[src/rtl/ascii_param_seq.sv]
// Parameter file plus ASCII query streamer: loads 12 scoring words, then normalizes and round-robins query bytes to PEs.
// Latency: a parameter write or accepted byte is visible one cycle after its edge; done follows FLUSH by one cycle.
// Backpressure: in_ready is high only while streaming; in_valid gaps stall the stream indefinitely.
module ascii_param_seq #(
    parameter int PE_WIDTH = 10,
    parameter int NUM_PE   = 32,
    parameter int LEN_W    = 16,
    localparam int SEL_W   = (NUM_PE > 1) ? $clog2(NUM_PE) : 1
) (
    input  logic                     clk,
    input  logic                     rst_n,
    input  logic                     cfg_wr_en,
    input  logic [3:0]               cfg_addr,
    input  logic [PE_WIDTH-1:0]      cfg_data,
    input  logic                     start,
    input  logic [LEN_W-1:0]         query_len,
    input  logic [7:0]               in_char,
    input  logic                     in_valid,
    output logic                     in_ready,
    output logic [12*PE_WIDTH-1:0]   param_out,
    output logic [7:0]               char_out,
    output logic                     char_valid,
    output logic [SEL_W-1:0]         pe_sel,
    output logic                     busy,
    output logic                     done,
    output logic                     cfg_err
);

    typedef enum logic [1:0] {
        IDLE   = 2'd0,
        STREAM = 2'd1,
        FLUSH  = 2'd2
    } state_t;

    state_t               state;
    state_t               state_n;
    logic [PE_WIDTH-1:0]  param_q [12];
    logic [11:0]          mask;
    logic [LEN_W-1:0]     len_q;
    logic [LEN_W-1:0]     count;
    logic [LEN_W-1:0]     count_inc;
    logic [SEL_W-1:0]     ptr;
    logic                 wr_ok;
    logic                 wr_bad;
    logic                 start_ok;
    logic                 start_bad;
    logic                 xfer;
    logic [7:0]           norm_char;

    // Decode this cycle's requests; a write in IDLE always wins over start.
    always_comb begin
        wr_ok     = 1'b0;
        wr_bad    = 1'b0;
        start_ok  = 1'b0;
        start_bad = 1'b0;
        if (cfg_wr_en) begin
            if (state == IDLE && cfg_addr <= 4'd11) wr_ok  = 1'b1;
            else                                    wr_bad = 1'b1;
        end else if (start && state == IDLE) begin
            if (&mask) start_ok  = 1'b1;
            else       start_bad = 1'b1;
        end
        xfer      = in_valid && (state == STREAM);
        count_inc = count + 1'b1;
        norm_char = in_char;
        if (in_char >= 8'h61 && in_char <= 8'h7A) norm_char = in_char - 8'h20;
    end

    // State register.
    always_ff @(posedge clk or negedge rst_n) begin
        if (!rst_n) state <= IDLE;
        else        state <= state_n;
    end

    // Next-state logic and state-decoded handshake outputs.
    always_comb begin
        state_n  = state;
        in_ready = 1'b0;
        busy     = 1'b0;
        case (state)
            IDLE: begin
                if (start_ok) state_n = (query_len == '0) ? FLUSH : STREAM;
            end
            STREAM: begin
                in_ready = 1'b1;
                busy     = 1'b1;
                if (xfer && count_inc == len_q) state_n = FLUSH;
            end
            FLUSH: begin
                busy    = 1'b1;
                state_n = IDLE;
            end
            default: state_n = IDLE;
        endcase
    end

    // Parameter words and written-mask; the mask only clears on reset.
    always_ff @(posedge clk or negedge rst_n) begin
        if (!rst_n) begin
            for (int k = 0; k < 12; k++) param_q[k] <= '0;
            mask <= '0;
        end else if (wr_ok) begin
            for (int k = 0; k < 12; k++) begin
                if (cfg_addr == 4'(k)) begin
                    param_q[k] <= cfg_data;
                    mask[k]    <= 1'b1;
                end
            end
        end
    end

    for (genvar g = 0; g < 12; g++) begin : g_param
        assign param_out[g*PE_WIDTH +: PE_WIDTH] = param_q[g];
    end

    // Stream bookkeeping: latched length, character count and round-robin pointer.
    always_ff @(posedge clk or negedge rst_n) begin
        if (!rst_n) begin
            len_q <= '0;
            count <= '0;
            ptr   <= '0;
        end else if (start_ok) begin
            len_q <= query_len;
            count <= '0;
            ptr   <= '0;
        end else if (xfer) begin
            count <= count_inc;
            ptr   <= (ptr == SEL_W'(NUM_PE - 1)) ? '0 : ptr + 1'b1;
        end
    end

    // Output byte path: pe_sel carries the PE index of the byte presented alongside it.
    always_ff @(posedge clk or negedge rst_n) begin
        if (!rst_n) begin
            char_out   <= 8'h00;
            char_valid <= 1'b0;
            pe_sel     <= '0;
        end else begin
            char_valid <= xfer;
            if (start_ok) pe_sel <= '0;
            if (xfer) begin
                char_out <= norm_char;
                pe_sel   <= ptr;
            end
        end
    end

    // One-cycle status pulses: done on the first IDLE cycle after FLUSH, cfg_err after a rejected request.
    always_ff @(posedge clk or negedge rst_n) begin
        if (!rst_n) begin
            done    <= 1'b0;
            cfg_err <= 1'b0;
        end else begin
            done    <= (state == FLUSH);
            cfg_err <= wr_bad || start_bad;
        end
    end

endmodule

[config.mk]
export PLATFORM = asap7
export DESIGN_NAME = ascii_param_seq
export DESIGN_NICKNAME = d
export VERILOG_FILES = /design/src/rtl/ascii_param_seq.sv
export SDC_FILE = /design/constraint.sdc
export NUM_CORES = 1
export LEC_CHECK = 0
export ABC_CLOCK_PERIOD_IN_PS = 260
export BUFFER_PORTS_ARGS = -buffer_cell BUFx2_ASAP7_75t_R
export CORE_MARGIN = 3
export CORE_UTILIZATION = 51
export CORNER = BC
export DETAILED_ROUTE_END_ITERATION = 16
export GPL_ROUTABILITY_DRIVEN = 1
export PLACE_DENSITY = 0.82
export SETUP_SLACK_MARGIN = 5.0
export SLEW_MARGIN = 0
export SYNTH_ARGS = -nofsm -noshare
export SYNTH_HDL_FRONTEND = slang
export SYNTH_SLANG_ARGS = --single-unit
[constraint.sdc]
# times in ps, capacitances in fF
create_clock -name clk -period 260 [get_ports clk]
set_clock_uncertainty 10 [all_clocks]
set_input_delay 13 -clock clk [delete_from_list [all_inputs] [get_ports clk]]
set_output_delay 13 -clock clk [all_outputs]
set_load 2 [all_outputs]
[asap7_excerpts/config.mk]
# Excerpt of asap7/config.mk
# A value set with ?= is a default, which the design's own settings replace.
export DONT_USE_CELLS          = *x1p*_ASAP7* *xp*_ASAP7*
export DONT_USE_CELLS          += SDF* ICG*
export IO_PLACER_H             ?= M4
export IO_PLACER_V             ?= M5
export PLACE_DENSITY ?= 0.60
export MIN_ROUTING_LAYER       ?= M2
export MIN_CLK_ROUTING_LAYER   ?= M4
export MAX_ROUTING_LAYER       ?= M7
[asap7_excerpts/tech.lef]
# Excerpt of asap7/lef/asap7_tech_1x_201209.lef
LAYER M1
  TYPE ROUTING ;
  DIRECTION VERTICAL ;
  PITCH 0.036 ;
  WIDTH 0.018 ;
END M1
LAYER M2
  TYPE ROUTING ;
  DIRECTION HORIZONTAL ;
  WIDTH 0.018 ;
  PITCH 0.045 0.036 ;
END M2
LAYER M3
  TYPE ROUTING ;
  DIRECTION VERTICAL ;
  PITCH 0.036 ;
  WIDTH 0.018 ;
END M3
LAYER M4
  TYPE ROUTING ;
  DIRECTION HORIZONTAL ;
  PITCH 0.048 ;
  WIDTH 0.024 ;
END M4
LAYER M5
  TYPE ROUTING ;
  DIRECTION VERTICAL ;
  PITCH 0.048 ;
  WIDTH 0.024 ;
END M5
LAYER M6
  TYPE ROUTING ;
  DIRECTION HORIZONTAL ;
  PITCH 0.064 ;
  WIDTH 0.032 ;
END M6
LAYER M7
  TYPE ROUTING ;
  DIRECTION VERTICAL ;
  PITCH 0.064 ;
  WIDTH 0.032 ;
  TYPE ROUTING ;
  DIRECTION VERTICAL ;
END M7
# Excerpt of asap7/lef/asap7sc7p5t_28_R_1x_220121a.lef
SITE asap7sc7p5t
  CLASS CORE ;
  SIZE 0.054 BY 0.270 ;
END asap7sc7p5t
[asap7_excerpts/setRC.tcl]
# Excerpt of asap7/setRC.tcl
# kohm/um and fF/um, for estimates until the routed wires are extracted.
set_layer_rc -layer M2 -resistance 4.62311E-02 -capacitance 1.84542E-01
set_layer_rc -layer M3 -resistance 3.63251E-02 -capacitance 1.53955E-01
set_layer_rc -layer M4 -resistance 2.03083E-02 -capacitance 1.89434E-01
set_layer_rc -layer M5 -resistance 1.93005E-02 -capacitance 1.71593E-01
set_layer_rc -layer M6 -resistance 1.18619E-02 -capacitance 1.76146E-01
set_layer_rc -layer M7 -resistance 1.25311E-02 -capacitance 1.47030E-01
set_wire_rc -signal -resistance 3.23151E-02 -capacitance 1.73323E-01
set_wire_rc -clock -resistance 5.13971E-02 -capacitance 1.44549E-01
[asap7_excerpts/cells.lib]
/* Parts of the Liberty data used for synthesis and timing (excerpt, values as in the source).
   Cells: for some kinds of gate, the type with the most instances after synthesis. Some cells of
   the worst setup path after synthesis are included. Delay tables are given for some arcs of that
   path, cut to the rows and columns near its slews and loads. All files have the units and
   conditions of the first. Everything else is left out. */
/* asap7/lib/NLDM/asap7sc7p5t_AO_RVT_FF_nldm_211120.lib.gz */
library (asap7sc7p5t_AO_RVT_FF_nldm_211120) {
  delay_model : table_lookup;
  capacitive_load_unit (1,ff);
  leakage_power_unit : "1pW";
  time_unit : "1ps";
  voltage_unit : "1V";
  input_threshold_pct_fall : 50;
  input_threshold_pct_rise : 50;
  nom_temperature : 0;
  nom_voltage : 0.77;
  output_threshold_pct_fall : 50;
  output_threshold_pct_rise : 50;
  slew_lower_threshold_pct_fall : 10;
  slew_lower_threshold_pct_rise : 10;
  slew_upper_threshold_pct_fall : 90;
  slew_upper_threshold_pct_rise : 90;
  operating_conditions (PVT_0P77V_0C) {
    process : 1;
    temperature : 0;
    voltage : 0.77;
  }
  cell (AO21x1_ASAP7_75t_R) {
    area : 0.08748;
    leakage_power () {
      value : 82.0151;
    }
    pin (Y) {
      direction : output;
      function : "(A1 * A2) + (B)";
    }
    pin (A1) {
      direction : input;
      capacitance : 0.620008;
      rise_capacitance : 0.620008;
      fall_capacitance : 0.611597;
    }
    pin (A2) {
      direction : input;
      capacitance : 0.634173;
      rise_capacitance : 0.634173;
      fall_capacitance : 0.634001;
    }
    pin (B) {
      direction : input;
      capacitance : 0.634463;
      rise_capacitance : 0.626818;
      fall_capacitance : 0.634463;
    }
  }
}
/* asap7/lib/NLDM/asap7sc7p5t_INVBUF_RVT_FF_nldm_220122.lib.gz */
library (asap7sc7p5t_INVBUF_RVT_FF_nldm_211120) {
  lu_table_template (delay_template_7x7_x1) {
    variable_1 : input_net_transition;
    variable_2 : total_output_net_capacitance;
  }
  cell (BUFx3_ASAP7_75t_R) {
    area : 0.08748;
    pin (Y) {
      direction : output;
      function : "A";
      timing () {
        related_pin : "A";
        timing_sense : positive_unate;
        timing_type : combinational;
        cell_fall (delay_template_7x7_x1) {
          index_1 ("5, 10");
          index_2 ("2.88, 5.76, 11.52");
          values ( \
            "13.7857, 16.5021, 21.2998", \
            "15.4008, 18.1104, 22.91" \
          );
        }
      }
    }
    pin (A) {
      direction : input;
      capacitance : 0.693513;
      rise_capacitance : 0.693366;
      fall_capacitance : 0.693513;
    }
  }
  cell (INVx1_ASAP7_75t_R) {
    area : 0.04374;
    leakage_power () {
      value : 32.6162;
    }
    pin (Y) {
      direction : output;
      function : "!A";
    }
    pin (A) {
      direction : input;
      capacitance : 0.683716;
      rise_capacitance : 0.683678;
      fall_capacitance : 0.683716;
    }
  }
}
/* asap7/lib/NLDM/asap7sc7p5t_OA_RVT_FF_nldm_211120.lib.gz */
library (asap7sc7p5t_OA_RVT_FF_nldm_211120) {
  cell (OA21x2_ASAP7_75t_R) {
    area : 0.10206;
    leakage_power () {
      value : 118.393;
    }
    pin (Y) {
      direction : output;
      function : "(A1 * B) + (A2 * B)";
    }
    pin (A1) {
      direction : input;
      capacitance : 0.618357;
      rise_capacitance : 0.61012;
      fall_capacitance : 0.618357;
    }
    pin (A2) {
      direction : input;
      capacitance : 0.64849;
      rise_capacitance : 0.64849;
      fall_capacitance : 0.648421;
    }
    pin (B) {
      direction : input;
      capacitance : 0.636321;
      rise_capacitance : 0.636321;
      fall_capacitance : 0.629252;
    }
  }
}
/* asap7/lib/NLDM/asap7sc7p5t_SIMPLE_RVT_FF_nldm_211120.lib.gz */
library (asap7sc7p5t_SIMPLE_RVT_FF_nldm_250407) {
  lu_table_template (delay_template_7x7) {
    variable_1 : input_net_transition;
    variable_2 : total_output_net_capacitance;
  }
  cell (AND4x1_ASAP7_75t_R) {
    area : 0.10206;
    pin (Y) {
      direction : output;
      function : "(A * B * C * D)";
      timing () {
        related_pin : "C";
        timing_sense : positive_unate;
        timing_type : combinational;
        cell_rise (delay_template_7x7) {
          index_1 ("10, 20, 40");
          index_2 ("0.72, 1.44, 2.88");
          values ( \
            "21.9798, 24.868, 29.7015", \
            "23.4164, 26.2972, 31.1271", \
            "25.615, 28.5882, 33.5261" \
          );
        }
      }
    }
    pin (A) {
      direction : input;
      capacitance : 0.65759;
      rise_capacitance : 0.656388;
      fall_capacitance : 0.65759;
    }
    pin (B) {
      direction : input;
      capacitance : 0.613859;
      rise_capacitance : 0.613859;
      fall_capacitance : 0.603316;
    }
    pin (C) {
      direction : input;
      capacitance : 0.612111;
      rise_capacitance : 0.612111;
      fall_capacitance : 0.600632;
    }
    pin (D) {
      direction : input;
      capacitance : 0.630056;
      rise_capacitance : 0.630056;
      fall_capacitance : 0.617848;
    }
  }
  cell (NAND2x1_ASAP7_75t_R) {
    area : 0.08748;
    cell_leakage_power : 73.0228;
    leakage_power () {
      value : 73.0228;
    }
    pin (Y) {
      direction : output;
      function : "(!A) + (!B)";
    }
    pin (A) {
      direction : input;
      capacitance : 1.07898;
      rise_capacitance : 1.07898;
      fall_capacitance : 1.04531;
    }
    pin (B) {
      direction : input;
      capacitance : 1.08055;
      rise_capacitance : 1.07894;
      fall_capacitance : 1.08055;
    }
  }
  cell (OR3x1_ASAP7_75t_R) {
    area : 0.08748;
    pin (Y) {
      direction : output;
      function : "(A) + (B) + (C)";
      timing () {
        related_pin : "A";
        timing_sense : positive_unate;
        timing_type : combinational;
        cell_fall (delay_template_7x7) {
          index_1 ("10, 20");
          index_2 ("0.72, 1.44, 2.88");
          values ( \
            "19.2306, 21.7854, 26.045", \
            "22.079, 24.6317, 28.8915" \
          );
        }
      }
    }
    pin (A) {
      direction : input;
      capacitance : 0.653695;
      rise_capacitance : 0.653695;
      fall_capacitance : 0.652467;
    }
    pin (B) {
      direction : input;
      capacitance : 0.613187;
      rise_capacitance : 0.60146;
      fall_capacitance : 0.613187;
    }
    pin (C) {
      direction : input;
      capacitance : 0.646268;
      rise_capacitance : 0.633163;
      fall_capacitance : 0.646268;
    }
  }
  cell (XOR2x2_ASAP7_75t_R) {
    area : 0.16038;
    pin (Y) {
      direction : output;
      function : "(A * !B) + (!A * B)";
      timing () {
        related_pin : "A";
        timing_sense : non_unate;
        timing_type : combinational;
        cell_rise (delay_template_7x7) {
          index_1 ("10, 20, 40");
          index_2 ("1.44, 2.88, 5.76");
          values ( \
            "24.9618, 27.5928, 32.0635", \
            "27.5547, 30.1879, 34.6614", \
            "31.3886, 34.001, 38.463" \
          );
        }
      }
    }
    pin (A) {
      direction : input;
      capacitance : 0.995826;
      rise_capacitance : 0.918719;
      fall_capacitance : 0.995826;
    }
    pin (B) {
      direction : input;
      capacitance : 1.08174;
      rise_capacitance : 1.08174;
      fall_capacitance : 1.0752;
    }
  }
}
/* asap7/lib/NLDM/asap7sc7p5t_SEQ_RVT_FF_nldm_220123.lib */
library (asap7sc7p5t_SEQ_RVT_FF_nldm_220123) {
  lu_table_template (delay_template_7x7) {
    variable_1 : input_net_transition;
    variable_2 : total_output_net_capacitance;
  }
  cell (DFFASRHQNx1_ASAP7_75t_R) {
    area : 0.37908;
    leakage_power () {
      value : 190.671;
    }
    pin (QN) {
      direction : output;
      function : "IQN";
      timing () {
        related_pin : "CLK";
        timing_sense : non_unate;
        timing_type : rising_edge;
        cell_fall (delay_template_7x7) {
          index_1 ("5, 10");
          index_2 ("2.88, 5.76");
          values ( \
            "46.7566, 56.3899", \
            "48.2945, 57.9249" \
          );
        }
      }
    }
    pin (CLK) {
      direction : input;
      capacitance : 0.503152;
      rise_capacitance : 0.503152;
      fall_capacitance : 0.502958;
    }
    pin (D) {
      direction : input;
      capacitance : 0.623429;
      rise_capacitance : 0.623429;
      fall_capacitance : 0.620511;
    }
    pin (RESETN) {
      direction : input;
      capacitance : 0.802909;
      rise_capacitance : 0.802909;
      fall_capacitance : 0.800303;
    }
    pin (SETN) {
      direction : input;
      capacitance : 1.16446;
      rise_capacitance : 1.16211;
      fall_capacitance : 1.16446;
    }
    ff (IQN,IQNN) {
      clear : "!SETN";
      clocked_on : "CLK";
      next_state : "!D";
      preset : "!RESETN";
    }
  }
}
Cells and area after synthesis, for the excerpt's cell types.
Instances and area: DFFASRHQNx1 (count 187, total area 70.888 µm²); INVx1 (count 162, total area 7.086 µm²); NAND2x1 (count 99, total area 8.661 µm²); OA21x2 (count 85, total area 8.675 µm²); AO21x1 (count 84, total area 7.348 µm²); OR3x1 (count 20, total area 1.750 µm²); XOR2x2 (count 11, total area 1.764 µm²); AND4x1 (count 6, total area 0.612 µm²); BUFx3 (count 4, total area 0.350 µm²); other types (20) (count 254, total area 25.253 µm²); all cells (count 912, total area 132.386 µm²).

Cell delays on the worst setup path before layout. Ideal clock, no wire load.

Path type: reg-to-reg. Clock arrival at the launching flip-flop: 0.0 ps.

Arc by arc: DFFASRHQNx1 (arc CLK -> QN, edge in and out rise -> fall, slew at the input 0.0 ps, load capacitance 4.68 fF, cell delay 51.2 ps, arrival at the output 51.2 ps); OR4x1 (arc C -> Y, edge in and out fall -> fall, slew at the input 35.3 ps, load capacitance 1.33 fF, cell delay 32.5 ps, arrival at the output 83.7 ps); BUFx6f (arc A -> Y, edge in and out fall -> fall, slew at the input 13.5 ps, load capacitance 8.75 fF, cell delay 17.5 ps, arrival at the output 101.2 ps); OR3x1 (arc A -> Y, edge in and out fall -> fall, slew at the input 10.9 ps, load capacitance 0.69 fF, cell delay 19.4 ps, arrival at the output 120.6 ps); BUFx3 (arc A -> Y, edge in and out fall -> fall, slew at the input 8.4 ps, load capacitance 6.06 fF, cell delay 17.9 ps, arrival at the output 138.4 ps); XOR2x2 (arc A -> Y, edge in and out fall -> rise, slew at the input 13.2 ps, load capacitance 0.56 fF, cell delay 24.2 ps, arrival at the output 162.6 ps); AND5x1 (arc E -> Y, edge in and out rise -> rise, slew at the input 6.5 ps, load capacitance 0.61 fF, cell delay 29.2 ps, arrival at the output 191.9 ps); AND4x1 (arc C -> Y, edge in and out rise -> rise, slew at the input 11.7 ps, load capacitance 0.55 fF, cell delay 21.5 ps, arrival at the output 213.4 ps); AO32x1 (arc A1 -> Y, edge in and out rise -> rise, slew at the input 9.4 ps, load capacitance 0.62 fF, cell delay 17.3 ps, arrival at the output 230.7 ps).

Data arrival time: 230.7 ps. Required time: 235.0 ps. Slack: 4.3 ps.

==> out/metrics.csv <==
metric;value;unit
grt ovf;0;
Tcrit/Tclk final;0.974;
Clock Tree Buf Depth;2;
xor/xnor cell area share of the yosys netlist;0.0363;
Layout Cell Area excl Fill;176;um^2
vias;10400;
adder and majority cell fraction of the synthesized area;0;
synth warn;1;
vias in the first global route;9302;
Placer Congestion;0.570;
H-tree depth;4;
largest family of logic cells by synthesized area;simple AND/OR/NAND/NOR gates;
Post-Syn Instances;912;
Final Max Slew Viols;0;
# setup viols final;0;
Seq cells post-synth;187;
top cell family by delay on the critical path;simple AND/OR/NAND/NOR gates;
Sw Share;0.363;
CTS buffer count;17;
Max stage delay cell, worst path;DFFASRHQNx1;
worst skew pair latency;68;ps
CTS tree;done;
drt first pass iters;4;
Placed Area;156;um^2
Leak Pwr;91.0;nW
Clock Tree Root;BUFx4;
global-route wire length before repair;5.33;mm
Horiz. Die Dim;22.1;um
routed length on M4;583;um
crit-path max FO;6;
max-cap violations;0;
area of the die;489;um^2
largest net degree at the start of global routing;60;
RSZ-0062 raised after global routing;yes;
clk slew on worst S/H paths;17;ps
Worst Path Buf+Inv;1;
CP Cell Sequence;OR4x2 > BUFx3 > NOR2x1 > XNOR2x2 > OR5x1 > OR4x1 > AO22x2;
layout net count;1498;
antenna-violating nets left;0;
Slew HR;0.609;
share of cells above drive strength 1;0.402;
post-synthesis async set-or-reset flop share;1.00;
P_int;3.22;mW
overall global routing resource usage;0.0862;
maximum resistive drop on vdd;0.0112;V
cell area after technology mapping;132;um^2
status;completed;
CP arrival;301;ps
routed wl M3;1.79;mm
Synth top area share;0.535;
Die H;22.1;um
setup_tns;0;ps
fmax;3.95;GHz
ranking of synthesized cells by area;DFFASRHQNx1 54%, OA21x2 6.6%, NAND2x1 6.5%, AO21x1 5.6%, INVx1 5.4%;
Slowest Stage Delay on Critical Path;54;ps
Initial Util;0.527;
DRC;0;
pwr/cell area;28700;nW/um^2
row cnt;58;
Post-Route WL;3.59;mm
Avg WL per Cell;2.27;um
min Tclk post-route;253;ps
Worst-Margin Slew;125;ps
CP Capture Type;register;
hpwl dp;2.43;mm
most frequent cell after synthesis;DFFASRHQNx1;
post-synthesis simple-gate area fraction;0.192;
P_sw;1.84;mW
wl on M2;1.10;mm
hold crit path type;input port to register;
CP Launch Type;register;
Post-Syn Area per Cell;0.145;um^2
Seq pwr share;0.373;
cell accounting for the most synthesized area;DFFASRHQNx1;
area added between synthesis and finish;33.2;%
Synth cell types;29;
combinational share of power;0.442;
worst endpoint required time;307;ps
Synth Flop Type;DFFASRHQNx1;
kind of critical path;register to register;
antenna cells;0;
via/cell ratio;6.59;
clock sink count;187;
synth cell count leaders;187 x DFFASRHQNx1, 162 x INVx1, 99 x NAND2x1;
Ports;181;
register area share after synthesis;0.535;
core area;251;um^2
port bufs;180;
initial DRC count;230;
post-layout total power;5.06;mW
Compound-Gate Fraction of Synth Area;0.146;
clock share of power;0.185;
final number of hold-violating endpoints;0;
## layout make-up
| cell class | instances | area [um^2] |
|---|---|---|
| fillers | 1145 | 74.8 |
| flip-flops and latches | 187 | 70.9 |
| multi-input cells | 501 | 49.5 |
| repair buffers | 399 | 30.0 |
| tie cells | 187 | 8.18 |
| inverters | 162 | 7.09 |
| clock inverters | 15 | 3.98 |
| well taps | 116 | 3.38 |
| clock buffers | 17 | 3.37 |
## registers in the layout (all words and copies together), names as in the netlist
register / flops
param_out: 120
count: 16
len_q: 16
mask: 12
char_out: 8
pe_sel: 5
ptr: 5
state: 2
cfg_err: 1
char_valid: 1
done: 1
## worst reg2reg max path: cells and delay by family (launching register included)
| kind | cells | stage delay (ps) |
|---|---|---|
| and+or+nand+nor | 4 | 114 |
| DFF | 1 | 54 |
| xor gates and xnor gates | 1 | 28 |
| buffers and inverters | 1 | 19 |
| AOI/OAI and AO/OA | 1 | 19 |
## power by group through the flow
stage	Clock (mW)	Combinational [mW]	Sequential, mW
after global routing	0.972	2.34	1.90
final	0.938	2.24	1.88
after detailed placement	0	2.08	1.91
after floorplan	0	1.51	1.86
after global placement	0	2.05	1.90
after CTS	0.938	2.23	1.88
## metal layers
layer / up-vias / global-route usage
M5: 2 / 0.0193
M1: 3790 / -
M2: 5675 / 0.182
M6: 0 / 0
M3: 861 / 0.178
M4: 105 / 0.0401
M7: - / 0
## layout by cell type (no fill, tap or decap), drive strengths merged, types with 6 or more instances in the layout
cell type    n
AND4         6
AND2        30
CKINVDC     11
AND3        54
AO21        84
NAND2       99
OR3         20
OA21        85
OR4         17
NOR2        20
DFFASRHQN  187
INV        166
OR2         10
XOR2        11
XNOR2       19
OR5         10
BUF        416
TIEHI      187
NOR3         6
OAI21       17
## cells by family (layout without fill, tap and decap cells)
group | after synthesis | count (layout)
simple gates | 276 | 276
buf+inv | 223 | 593
compound gates | 195 | 195
flops | 187 | 187
xor+xnor | 30 | 30
other cells | 1 | 187
## stage by stage
step / setup WS, ps / instances / utilization / hold slack, ps
after floorplan: 7.16 / 1098 / - / -13.9
after global placement: 9.10 / 1371 / 0.620 / 16.8
after detailed placement: 7.15 / 1371 / 0.620 / 17.2
after CTS: 7.37 / 1581 / 0.701 / 1.01
after global routing: 2.97 / 1584 / 0.702 / 1.76
final: 6.83 / 1584 / 0.702 / 1.13
## final timing paths
check	startpoint	depth (start not counted)	end	slack, ps
max	count[2]	7	state[0]	7
min in group asynchronous	rst_n	6	param_out[53]	5
min	cfg_addr[2]	6	param_out[100]	1
max in group asynchronous	rst_n	7	len_q[0]	169
max reg2reg	count[2]	7	state[0]	7
min reg2reg	mask[6]	1	mask[6]	27
## what timing repair did
action / 4_1_cts / 5_1_grt
pin swaps: 0 / 1
endpoints found under the hold margin: 327 / 1
gates cloned: 0 / 0
endpoints found under the setup margin: 2 / 3
hold buffers: 178 / 1
setup buffers: 0 / 2
resized for setup: 1 / 2
(Power assumes the default switching activity.)
